Note: the PDK is modified. The flow below ran on IHP SG13G2 with a modified .lib file, in which the cells' delays, pin capacitances and power were randomly rescaled. The results are therefore not those of the original IHP SG13G2. The other PDK files (.lef, .gds, wire RC) are unchanged.

===== src/rtl/mips_pkg.sv =====
// Shared widths and well-known register numbers
// for the MIPS five-stage pipeline.
package mips_pkg;

    localparam int DATA_W   = 32;
    localparam int ADDR_W   = 5;
    localparam int NUM_REGS = 2 ** ADDR_W;

    localparam logic [4:0] REG_ZERO = 5'd0;
    // Link register written by jal.
    localparam logic [4:0] REG_RA   = 5'd31;

endpackage


===== src/rtl/reg_file_rport.sv =====
// One combinational read port: zero check, WB bypass,
// then storage lookup.
module reg_file_rport
    import mips_pkg::*;
#(
    parameter int P_DATA_W   = mips_pkg::DATA_W,
    parameter int P_ADDR_W   = mips_pkg::ADDR_W,
    parameter int P_NUM_REGS = mips_pkg::NUM_REGS
) (
    input  logic [P_ADDR_W-1:0]                 addr,
    input  logic                                byp_en,
    input  logic [P_ADDR_W-1:0]                 byp_addr,
    input  logic [P_DATA_W-1:0]                 byp_data,
    input  logic [P_NUM_REGS-1:0][P_DATA_W-1:0] regs,
    output logic [P_DATA_W-1:0]                 data
);

    always_comb begin
        data = '0;
        if (addr == REG_ZERO) begin
            data = '0;
        end else if (byp_en && (byp_addr == addr)) begin
            data = byp_data;
        end else begin
            data = regs[addr];
        end
    end

endmodule


===== src/rtl/reg_file.sv =====
// 32x32 MIPS register file: two combinational read ports,
// one WB write port with same-cycle bypass.
module reg_file
    import mips_pkg::*;
#(
    parameter int P_DATA_W = mips_pkg::DATA_W,
    parameter int P_ADDR_W = mips_pkg::ADDR_W
) (
    input  logic                clk,
    input  logic                rst_n,
    input  logic [P_ADDR_W-1:0] rs_addr,
    input  logic [P_ADDR_W-1:0] rt_addr,
    output logic [P_DATA_W-1:0] rs_data,
    output logic [P_DATA_W-1:0] rt_data,
    input  logic                wr_en,
    input  logic [P_ADDR_W-1:0] wr_addr,
    input  logic [P_DATA_W-1:0] wr_data
);

    localparam int P_NUM_REGS = 2 ** P_ADDR_W;

    logic [P_DATA_W-1:0] regs_q [1:P_NUM_REGS-1];
    logic [P_DATA_W-1:0] regs_d [1:P_NUM_REGS-1];

    logic [P_NUM_REGS-1:0][P_DATA_W-1:0] store;
    logic                                byp_en;

    // wr_addr is only looked at under wr_en, so an
    // unknown address on an idle port cannot corrupt storage.
    always_comb begin
        regs_d = regs_q;
        if (wr_en && (wr_addr != REG_ZERO)) begin
            regs_d[wr_addr] = wr_data;
        end
    end

    always_ff @(posedge clk or negedge rst_n) begin
        if (!rst_n) begin
            for (int i = 1; i < P_NUM_REGS; i++) begin
                regs_q[i] <= '0;
            end
        end else begin
            regs_q <= regs_d;
        end
    end

    always_comb begin
        store[0] = '0;
        for (int i = 1; i < P_NUM_REGS; i++) begin
            store[i] = regs_q[i];
        end
    end

    // Bypass is killed in reset so both ports read zero.
    assign byp_en = wr_en & rst_n;

    reg_file_rport #(
        .P_DATA_W  (P_DATA_W),
        .P_ADDR_W  (P_ADDR_W),
        .P_NUM_REGS(P_NUM_REGS)
    ) u_rs (
        .addr    (rs_addr),
        .byp_en  (byp_en),
        .byp_addr(wr_addr),
        .byp_data(wr_data),
        .regs    (store),
        .data    (rs_data)
    );

    reg_file_rport #(
        .P_DATA_W  (P_DATA_W),
        .P_ADDR_W  (P_ADDR_W),
        .P_NUM_REGS(P_NUM_REGS)
    ) u_rt (
        .addr    (rt_addr),
        .byp_en  (byp_en),
        .byp_addr(wr_addr),
        .byp_data(wr_data),
        .regs    (store),
        .data    (rt_data)
    );

endmodule


===== config.mk =====
export PLATFORM = ihp-sg13g2
export DESIGN_NAME = reg_file
export DESIGN_NICKNAME = d
export VERILOG_FILES = /design/src/rtl/mips_pkg.sv /design/src/rtl/reg_file_rport.sv /design/src/rtl/reg_file.sv
export SDC_FILE = /design/constraint.sdc
export NUM_CORES = 2
export LEC_CHECK = 0
export BUFFER_PORTS_ARGS = -buffer_cell sg13g2_buf_2
export CORE_MARGIN = 20
export CORE_UTILIZATION = 35
export CTS_CLUSTER_DIAMETER = 50
export CTS_CLUSTER_SIZE = 4
export DETAILED_ROUTE_END_ITERATION = 16
export GPL_ROUTABILITY_DRIVEN = 0
export LIB_FILES = /design/modified/sg13g2_stdcell_typ_1p20V_25C.lib
export SLEW_MARGIN = 20
export SYNTH_ARGS = -nofsm -noshare
export SYNTH_HDL_FRONTEND = slang
export SYNTH_SLANG_ARGS = --single-unit

===== constraint.sdc =====
create_clock -name clk -period 4.6 [get_ports clk]
set_input_delay 0.23 -clock clk [delete_from_list [all_inputs] [get_ports clk]]
set_output_delay 0.23 -clock clk [all_outputs]
set_load 0.1 [all_outputs]

===== ihp-sg13g2_excerpts/config.mk =====
# From ihp-sg13g2/config.mk (excerpt)
# The design's config.mk overrides what is set with ?=.
export DONT_USE_CELLS += \
sg13g2_lgcp_1 \
sg13g2_sighold \
sg13g2_slgcp_1 \
sg13g2_dfrbp_2
export MIN_ROUTING_LAYER    ?= Metal2
export MAX_ROUTING_LAYER    ?= Metal5

===== ihp-sg13g2_excerpts/tech.lef =====
# From ihp-sg13g2/lef/sg13g2_tech.lef (excerpt)
LAYER Metal1
  TYPE ROUTING ;
  DIRECTION HORIZONTAL ;
  PITCH 0.42 ;
  WIDTH 0.16 ;
END Metal1
LAYER Metal2
  TYPE ROUTING ;
  DIRECTION VERTICAL ;
  PITCH 0.48 ;
  WIDTH 0.20 ;
END Metal2
LAYER Metal3
  TYPE ROUTING ;
  DIRECTION HORIZONTAL ;
  PITCH 0.42 ;
  WIDTH 0.20 ;
END Metal3
LAYER Metal4
  TYPE ROUTING ;
  DIRECTION VERTICAL ;
  PITCH 0.48 ;
  WIDTH 0.20 ;
END Metal4
LAYER Metal5
  TYPE ROUTING ;
  DIRECTION HORIZONTAL ;
  PITCH 0.42 ;
  WIDTH 0.20 ;
END Metal5
# From ihp-sg13g2/lef/sg13g2_stdcell.lef (excerpt)
SITE CoreSite
  CLASS CORE ;
  SIZE 0.48 BY 3.78 ;
END CoreSite

===== ihp-sg13g2_excerpts/setRC.tcl =====
# From ihp-sg13g2/setRC.tcl (excerpt)
# Resistance in kohm and capacitance in pF, per um of wire. Final timing uses extracted values instead.
set_layer_rc -layer Metal2 -resistance 2.53519E-03 -capacitance 1.69121E-04
set_layer_rc -layer Metal3 -resistance 1.54329E-03 -capacitance 1.82832E-04
set_layer_rc -layer Metal4 -resistance 6.31424E-04 -capacitance 1.66454E-04
set_layer_rc -layer Metal5 -resistance 6.84051E-04 -capacitance 8.57431E-05
set_wire_rc -signal -resistance 2.07259E-03 -capacitance 1.73072E-04
set_wire_rc -clock -resistance 2.48603E-03 -capacitance 1.44812E-04

===== ihp-sg13g2_excerpts/modified/cells.lib =====
/* modified .lib: these are not the original PDK's values */
/* Excerpt of the modified library that the flow read. Cells: for some kinds of gate, the type with
   the most instances after synthesis. Some cells of the worst setup path after synthesis are
   included. Some of that path's arcs have their delay table, with only the index points near the
   path's slews and loads. Of an arc's conditions, only those that set its delay on the path are
   kept. Further tables are examples, with their first few index points only. Other cells,
   attributes and tables are omitted. */
/* /design/modified/sg13g2_stdcell_typ_1p20V_25C.lib (modified) */
library (sg13g2_stdcell_typ_1p20V_25C) {
  delay_model : table_lookup;
  capacitive_load_unit (1,pf);
  leakage_power_unit : "1pW";
  time_unit : "1ns";
  voltage_unit : "1V";
  nom_voltage : 1.2;
  power_lut_template (POWER_7x7ds1) {
    variable_1 : input_transition_time;
    variable_2 : total_output_net_capacitance;
  }
  lu_table_template (TIMING_DELAY_7x7ds1) {
    variable_1 : input_net_transition;
    variable_2 : total_output_net_capacitance;
  }
  power_lut_template (passive_POWER_7x1ds1) {
    variable_1 : input_transition_time;
  }
  cell (sg13g2_a221oi_1) {
    area : 14.5152;
    cell_leakage_power : 102.606;
    pin (Y) {
      direction : "output";
      function : "!((A1*A2)+(B1*B2)+C1)";
      max_capacitance : 0.3;
      timing () {
        related_pin : "C1";
        timing_sense : negative_unate;
        timing_type : combinational;
        when : "(!A1 * !A2 * B1 * !B2)";
        cell_fall (TIMING_DELAY_7x7ds1) {
          index_1 ("0.0186, 0.0966, 0.174");
          index_2 ("0.001, 0.0234");
          values ( \
            "0.0374975, 0.114222", \
            "0.0748668, 0.183631", \
            "0.0950517, 0.235937" \
          );
        }
      }
    }
    pin (A1) {
      direction : "input";
      capacitance : 0.00317421;
    }
    pin (A2) {
      direction : "input";
      capacitance : 0.00321264;
    }
    pin (B1) {
      direction : "input";
      capacitance : 0.00312925;
    }
    pin (B2) {
      direction : "input";
      capacitance : 0.00323203;
    }
    pin (C1) {
      direction : "input";
      capacitance : 0.00305581;
    }
  }
  cell (sg13g2_and2_1) {
    area : 9.072;
    cell_leakage_power : 129.353;
    pin (X) {
      direction : "output";
      function : "(A*B)";
      max_capacitance : 0.3;
      timing () {
        related_pin : "B";
        timing_sense : positive_unate;
        timing_type : combinational;
        cell_rise (TIMING_DELAY_7x7ds1) {
          index_1 ("0.0186, 0.0966");
          index_2 ("0.001, 0.0234");
          values ( \
            "0.131808, 0.259855", \
            "0.189315, 0.31883" \
          );
        }
      }
    }
    pin (A) {
      direction : "input";
      capacitance : 0.00266969;
    }
    pin (B) {
      direction : "input";
      capacitance : 0.00266293;
    }
  }
  cell (sg13g2_buf_8) {
    area : 23.5872;
    cell_leakage_power : 360.199;
    pin (X) {
      direction : "output";
      function : "A";
      max_capacitance : 2.4;
      timing () {
        related_pin : "A";
        timing_sense : positive_unate;
        timing_type : combinational;
        cell_rise (TIMING_DELAY_7x7ds1) {
          index_1 ("0.0186, 0.0966, 0.174, 0.3294, 0.6408");
          index_2 ("0.001, 0.1872");
          values ( \
            "0.0949797, 0.218809", \
            "0.159253, 0.285081", \
            "0.201069, 0.330235", \
            "0.261535, 0.398288", \
            "0.344903, 0.497901" \
          );
        }
      }
      internal_power () {
        related_pin : "A";
        rise_power (POWER_7x7ds1) {
          index_1 ("0.0186, 0.0966, 0.174");
          index_2 ("0.001, 0.1872");
          values ( \
            "0.0276795, 0.0308452", \
            "0.0271343, 0.0293248", \
            "0.027475, 0.0288663" \
          );
        }
      }
    }
    pin (A) {
      direction : "input";
      capacitance : 0.00728091;
    }
  }
  cell (sg13g2_dfrbpq_1) {
    area : 48.9888;
    cell_leakage_power : 245.048;
    pin (Q) {
      direction : "output";
      function : "IQ";
      max_capacitance : 0.3;
      timing () {
        related_pin : "CLK";
        timing_sense : non_unate;
        timing_type : rising_edge;
        cell_rise (TIMING_DELAY_7x7ds1) {
          index_1 ("0.0186, 0.0966");
          index_2 ("0.001, 0.0234, 0.039");
          values ( \
            "0.268857, 0.381076, 0.45558", \
            "0.333479, 0.446687, 0.52139" \
          );
        }
      }
    }
    pin (CLK) {
      direction : "input";
      capacitance : 0.00340671;
      internal_power () {
        rise_power (passive_POWER_7x1ds1) {
          index_1 ("0.0186, 0.0966");
          values ( \
            "0.00706995, 0.00682272" \
          );
        }
      }
    }
    pin (D) {
      direction : "input";
      capacitance : 0.00174613;
    }
    pin (RESET_B) {
      direction : "input";
      capacitance : 0.00625659;
    }
    ff (IQ,IQN) {
      clear : "RESET_B'";
      clocked_on : "CLK";
      next_state : "D";
    }
  }
  cell (sg13g2_inv_1) {
    area : 5.4432;
    cell_leakage_power : 29.6115;
    pin (Y) {
      direction : "output";
      function : "!(A)";
      max_capacitance : 0.3;
      timing () {
        related_pin : "A";
        timing_sense : negative_unate;
        timing_type : combinational;
        cell_rise (TIMING_DELAY_7x7ds1) {
          index_1 ("0.0186, 0.0966");
          index_2 ("0.001, 0.0234, 0.039");
          values ( \
            "0.0267341, 0.110366, 0.166578", \
            "0.0517834, 0.165593, 0.224045" \
          );
        }
      }
    }
    pin (A) {
      direction : "input";
      capacitance : 0.00240866;
    }
  }
  cell (sg13g2_mux2_1) {
    area : 18.144;
    cell_leakage_power : 184.754;
    pin (X) {
      direction : "output";
      function : "(!S*A0)+(S*A1)";
      max_capacitance : 0.3;
      timing () {
        related_pin : "A0";
        timing_sense : positive_unate;
        timing_type : combinational;
        cell_rise (TIMING_DELAY_7x7ds1) {
          index_1 ("0.0186, 0.0966, 0.174");
          index_2 ("0.001, 0.0234, 0.039");
          values ( \
            "0.116644, 0.220909, 0.286447", \
            "0.169077, 0.273834, 0.339514", \
            "0.204757, 0.310833, 0.376725" \
          );
        }
      }
      internal_power () {
        related_pin : "S";
        rise_power (POWER_7x7ds1) {
          index_1 ("0.0186, 0.0966");
          index_2 ("0.001, 0.0234");
          values ( \
            "0.0087137, 0.00907908", \
            "0.00862601, 0.00897286" \
          );
        }
      }
    }
    pin (A0) {
      direction : "input";
      capacitance : 0.00250249;
    }
    pin (A1) {
      direction : "input";
      capacitance : 0.00259615;
    }
    pin (S) {
      direction : "input";
      capacitance : 0.00454528;
    }
  }
  cell (sg13g2_nand2b_1) {
    area : 9.072;
    cell_leakage_power : 74.5984;
    pin (Y) {
      direction : "output";
      function : "!(!A_N*B)";
      max_capacitance : 0.3;
      timing () {
        related_pin : "A_N";
        timing_sense : positive_unate;
        timing_type : combinational;
        cell_rise (TIMING_DELAY_7x7ds1) {
          index_1 ("0.0186, 0.0966, 0.174");
          index_2 ("0.001, 0.0234");
          values ( \
            "0.0698005, 0.157534", \
            "0.114491, 0.20299", \
            "0.142677, 0.231985" \
          );
        }
      }
    }
    pin (A_N) {
      direction : "input";
      capacitance : 0.00201796;
    }
    pin (B) {
      direction : "input";
      capacitance : 0.00272283;
    }
  }
  cell (sg13g2_nor2_1) {
    area : 7.2576;
    cell_leakage_power : 48.9249;
    pin (Y) {
      direction : "output";
      function : "!(A+B)";
      max_capacitance : 0.3;
    }
    pin (A) {
      direction : "input";
      capacitance : 0.00252376;
    }
    pin (B) {
      direction : "input";
      capacitance : 0.00242282;
    }
  }
  cell (sg13g2_nor4_2) {
    area : 21.7728;
    pin (Y) {
      direction : "output";
      function : "!(A+B+C+D)";
      max_capacitance : 0.6;
      timing () {
        related_pin : "B";
        timing_sense : negative_unate;
        timing_type : combinational;
        cell_rise (TIMING_DELAY_7x7ds1) {
          index_1 ("0.0186, 0.0966");
          index_2 ("0.001, 0.0468");
          values ( \
            "0.192588, 0.689988", \
            "0.238507, 0.738313" \
          );
        }
      }
    }
    pin (A) {
      direction : "input";
      capacitance : 0.00477987;
    }
    pin (B) {
      direction : "input";
      capacitance : 0.00474524;
    }
    pin (C) {
      direction : "input";
      capacitance : 0.00470781;
    }
    pin (D) {
      direction : "input";
      capacitance : 0.0045932;
    }
  }
  cell (sg13g2_o21ai_1) {
    area : 9.072;
    cell_leakage_power : 62.0536;
    pin (Y) {
      direction : "output";
      function : "!((A1+A2)*B1)";
      max_capacitance : 0.3;
      timing () {
        related_pin : "A1";
        timing_sense : negative_unate;
        timing_type : combinational;
        cell_rise (TIMING_DELAY_7x7ds1) {
          index_1 ("0.0186, 0.0966");
          index_2 ("0.001, 0.0234");
          values ( \
            "0.124325, 0.415946", \
            "0.177348, 0.47622" \
          );
        }
      }
    }
    pin (A1) {
      direction : "input";
      capacitance : 0.00313554;
    }
    pin (A2) {
      direction : "input";
      capacitance : 0.00310676;
    }
    pin (B1) {
      direction : "input";
      capacitance : 0.00298496;
    }
  }
  cell (sg13g2_or2_1) {
    area : 9.072;
    cell_leakage_power : 57.4475;
    pin (X) {
      direction : "output";
      function : "(A+B)";
      max_capacitance : 0.3;
      timing () {
        related_pin : "A";
        timing_sense : positive_unate;
        timing_type : combinational;
        cell_rise (TIMING_DELAY_7x7ds1) {
          index_1 ("0.0186, 0.0966, 0.174");
          index_2 ("0.001, 0.0234");
          values ( \
            "0.060876, 0.132128", \
            "0.101013, 0.17283", \
            "0.126897, 0.199653" \
          );
        }
      }
    }
    pin (A) {
      direction : "input";
      capacitance : 0.00244406;
    }
    pin (B) {
      direction : "input";
      capacitance : 0.00227415;
    }
  }
  cell (sg13g2_xor2_1) {
    area : 14.5152;
    cell_leakage_power : 114.587;
    pin (X) {
      direction : "output";
      function : "(A^B)";
      max_capacitance : 0.3;
      timing () {
        related_pin : "A";
        timing_sense : positive_unate;
        timing_type : combinational;
        when : "!B";
        cell_fall (TIMING_DELAY_7x7ds1) {
          index_1 ("0.0186, 0.0966");
          index_2 ("0.001, 0.0234");
          values ( \
            "0.156906, 0.26705", \
            "0.208682, 0.320641" \
          );
        }
      }
    }
    pin (A) {
      direction : "input";
      capacitance : 0.00545801;
    }
    pin (B) {
      direction : "input";
      capacitance : 0.00487883;
    }
  }
}

(results with the modified .lib)
# Cells and area after synthesis, for the excerpt's cell types
# synth_cells_by_type
lib_cell	count	total_area_um2
mux2_1	1309	23750.5
dfrbpq_1	992	48596.9
o21ai_1	224	2032.1
nand2b_1	187	1696.5
buf_8	181	4269.3
a221oi_1	146	2119.2
nor2_1	77	558.8
and2_1	13	117.9
or2_1	10	90.7
inv_1	9	49.0
xor2_1	8	116.1
nor4_2	4	87.1
other types (28)	1065	20158.5
all cells	4225	103642.7

# Slew, load and delay along the worst setup path after synthesis
# OpenSTA, ideal clock, no wires.
# synth_path_start
path_type	input port to output port
port_arrival_ns	0.2300
# synth_arcs
lib_cell	pins	edge_in_out	in_slew_ns	fanout	load_pF	cell_delay_ns
buf_4	A to X	fall to fall	0.0000	5	0.0177	0.1106
xor2_1	A to X	fall to fall	0.0475	1	0.0048	0.1947
nor4_2	B to Y	fall to rise	0.0937	1	0.0074	0.3066
buf_8	A to X	rise to rise	0.2352	7	0.0251	0.2420
and2_1	B to X	rise to rise	0.0612	1	0.0074	0.2001
buf_8	A to X	rise to rise	0.0836	10	0.0323	0.1696
a221oi_1	C1 to Y	rise to fall	0.0548	1	0.0031	0.0636
a221oi_1	B1 to Y	fall to rise	0.1251	1	0.1000	1.5075
# synth_path_end
arrival_ns	3.0248
t_required_ns	4.3700
setup_slack_ns	1.3452

(results with the modified .lib)
==> results.py <==
metrics = {
    "yosys": {
        "synth_most_common_cell": "mux2_1",
        "syn_area_per_cell_sq_um": 24.5,
        "synth_area_leader_cell": "dfrbpq_1",
        "ys_types": 40,
        "ys_ff_latch": 992,
        "yosys_warnings": 1,
        "synth.area.top_cells": "dfrbpq_1 47%, mux2_1 23%, mux4_1 12%",
        "yosys-top-cells-count": "1309 x mux2_1, 992 x dfrbpq_1, 336 x mux4_1, 224 x o21ai_1, 187 x nand2b_1",
        "syn_inst": 4225,
        "synth_seq_area_share_pct": 46.9,
        "synth_top_area_share_pct": 46.9,
        "syn_nets": 4275,
        "netlist_area_sq_um": 104000,
        "synth-main-ff-cell": "dfrbpq_1",
    },
    "worst_setup_path": {
        "worstSetupStartpoint": "rt_addr[1]",
        "setup.worst_path.end_class": "output pin",
        "worstPathMaxFanout": 8,
        "critPathKind": "input pin to output pin",
        "crit_required_ns": 4.37,
        "startpoint_type": "input pin",
        "arrival_ns": 4.18,
        "timing.rr.start": "regs_q[881]",
    },
    "final_layout": {
        "top_register": "regs_q",
        "antenna_cells": 0,
        "final_nets": 5140,
        "drive_gt1_share_pct": 13.0,
        "stdcell_count": 5100,
        "register_area_sq_um": 48600,
        "largest_reg_flops": 992,
        "reg_top3": "regs_q x992",
        "fill_cells": 16700,
        "syn2layout_area_growth_pct": 15.2,
        "multi_input_area_sq_um": 46900,
    },
    "worst_hold_path": {
        "holdCritPathClass": "input pin to register",
        "hold_start": "wr_data[26]",
    },
    "global_route": {
        "antenna_found_initial": 7,
        "grt_pass1_vias": 41800,
        "grt_overflow_total": 0,
        "grt_max_degree": 17,
        "grt_pass1_wl_mm": 385,
        "track_usage_pct": 10.1,
    },
    "floorplanning": {
        "io_pins": 114,
        "die_width_um": 584,
        "die_h_um": 584,
        "core_area_sq_um": 294000,
        "rows": 143,
        "num_tap_cells": 0,
        "fp.dieArea_sq_um": 341000,
        "start_util_pct": 35.3,
    },
    "clock_network": {
        "clock_path_buffers": 4,
        "cts_sinks": 992,
        "path_clk_slew_ns": 0.04,
        "cts_buffers": 331,
        "insertion_delay_ns": 0.78,
        "cts_tree": "built",
        "cts_root_buf": "buf_16",
        "cts-htree-levels": 6,
    },
    "placement": {
        "io_buffer_count": 113,
        "dp_cells": 4728,
        "hpwl_mm": 205,
    },
    "status": {
        "status": "finished, violations left",
        "violations": "fanout limit",
    },
    "timing": {
        "max_freq_mhz": 227,
        "worst_slew_pin_slew_ns": 1.45,
        "hold_violations": 0,
        "drv_fanout": 1,
        "fin_crit_sh_pct": 95.9,
        "slew_headroom_pct": 42.3,
        "fin_skew_ns": 0,
        "final-max-slew-violation-count": 0,
        "tns_ns": 0,
        "rsz0062_at_grt": "false",
        "setup_violations": 0,
        "fin_crit_ns": 4.41,
    },
    "drt": {
        "drtAntennaViolNets": 0,
        "wirelength_mm": 277,
        "vias_per_cell": 8.08,
        "first_iter_violations": 3348,
        "drt_pass1_iterations": 5,
        "drc": 0,
        "via_count": 41200,
        "wire_per_inst_um": 54.3,
    },
    "power_and_ir_drop": {
        "netSwitchingFraction_pct": 25.1,
        "ir_drop_mv": 4.34,
        "combPwrFrac_pct": 14.5,
        "leakagePower_nw": 9200,
        "seqPwrFrac_pct": 38.6,
        "p_clk_share_pct": 46.9,
        "power_per_cell_area_nw_per_um2": 210,
        "p_int_w": 0.0188,
        "switchingPower_w": 0.00629,
    },
    "flow_run": {
        "maxCapViolCount": 0,
    },
}
-- area by class of cell --
type                    instances  share of cell area (%)
clock buffers                 343                    12.9
inverters                      14                  0.0775
multi-input cells            2695                    39.3
flip-flops and latches        992                    40.7
repair buffers               1056                    7.05
-- cell usage in the layout (no fill, tap or decap), drive strengths merged, types with 2 or more instances in the layout --
| master | Yosys | routed |
|---|---|---|
| mux4 | 336 | 336 |
| a21o | 16 | 16 |
| nor2b | 12 | 12 |
| a221oi | 146 | 146 |
| buf | 524 | 1370 |
| nor4 | 5 | 5 |
| dfrbpq | 992 | 992 |
| mux2 | 1309 | 1309 |
| nand4 | 11 | 11 |
| and2 | 13 | 13 |
| or2 | 10 | 10 |
| nor3 | 8 | 8 |
| inv | 14 | 14 |
| nand2 | 155 | 155 |
| nand3 | 76 | 76 |
| a22oi | 34 | 34 |
| dlygate4sd3 | 0 | 29 |
| or4 | 2 | 2 |
| nand3b | 13 | 13 |
| o21ai | 224 | 224 |
| or3 | 6 | 6 |
| nand2b | 188 | 188 |
| xor2 | 8 | 8 |
| a21oi | 34 | 34 |
| xnor2 | 2 | 2 |
| nor2 | 85 | 85 |
-- metal layers --
metal | GRT usage, % | up-vias | wire, um
Metal1 | - | 18700 | -
Metal2 | 24.2 | 20800 | 136000
Metal3 | 16.5 | 1675 | 125000
Metal4 | 0.497 | 39 | 15100
Metal5 | 0.0147 | - | 471
-- worst max-delay path: stages --
cell	delay, ns
buf_2	0.26
buf_1	0.29
buf_1	0.43
buf_1	0.51
buf_1	0.44
buf_1	0.34
mux4_1	0.21
mux2_1	0.19
a221oi_1	0.14
a221oi_1	0.57
buf_4	0.56
-- path summary, 6_finish.rpt --
check | end | slack, ns | cells after the start
setup / recovery | rt_data[7] | 0.19 | 11
hold / removal | regs_q[378] | 0.19 | 3
setup reg to reg | regs_q[881] | 3.69 | 2
hold reg to reg | regs_q[917] | 0.55 | 2
max in group asynchronous | regs_q[740] | 0.90 | 8
min in group asynchronous | regs_q[688] | 0.30 | 2
-- per-stage QoR --
step / setup WS [ns] / hold WS, ns / power [W] / util [%] / area, sq um
3_3_place_gp: 0.170 / 0.518 / 0.0132 / 35.2 / 104000
3_5_place_dp: -0.117 / 0.529 / 0.0133 / 35.2 / 104000
4_1_cts: 0.139 / 0.0168 / 0.0250 / 40.6 / 119000
6_report: 0.190 / 0.191 / 0.0251 / 40.6 / 119000
5_1_grt: 0.00609 / 0.00445 / 0.0258 / 40.6 / 119000
2_1_floorplan: 1.35 / 0.397 / 0.0122 / - / 104000
-- power by group through the flow --
stage / Combinational (W) / Sequential (W) / Clock [W]
after global routing: 0.00386 / 0.00979 / 0.0121
after CTS: 0.00360 / 0.00964 / 0.0117
after floorplan: 0.00282 / 0.00938 / 0
after detailed placement: 0.00355 / 0.00971 / 0
final: 0.00364 / 0.00968 / 0.0118
after global placement: 0.00351 / 0.00968 / 0
-- logic make-up (layout without fill, tap and decap cells) --
logic type                Yosys count  count (layout)  synth area share, %
AOI/OAI and AO/OA                 454             454                 4.87
xor gates and xnor gates           10              10                0.140
buffers and inverters             538            1413                 7.83
DFF                               992             992                 46.9
muxes                            1645            1645                 35.3
and+or+nand+nor                   586             586                 5.01
-- what timing repair did --
item | CTS | global route
endpoints found under the hold margin | 115 | 0
resized for setup | 2 | 4
hold buffers | 29 | 0
setup buffers | 0 | 0
endpoints found under the setup margin | 6 | 4
Note: power is estimated with default switching activity, not from simulation.
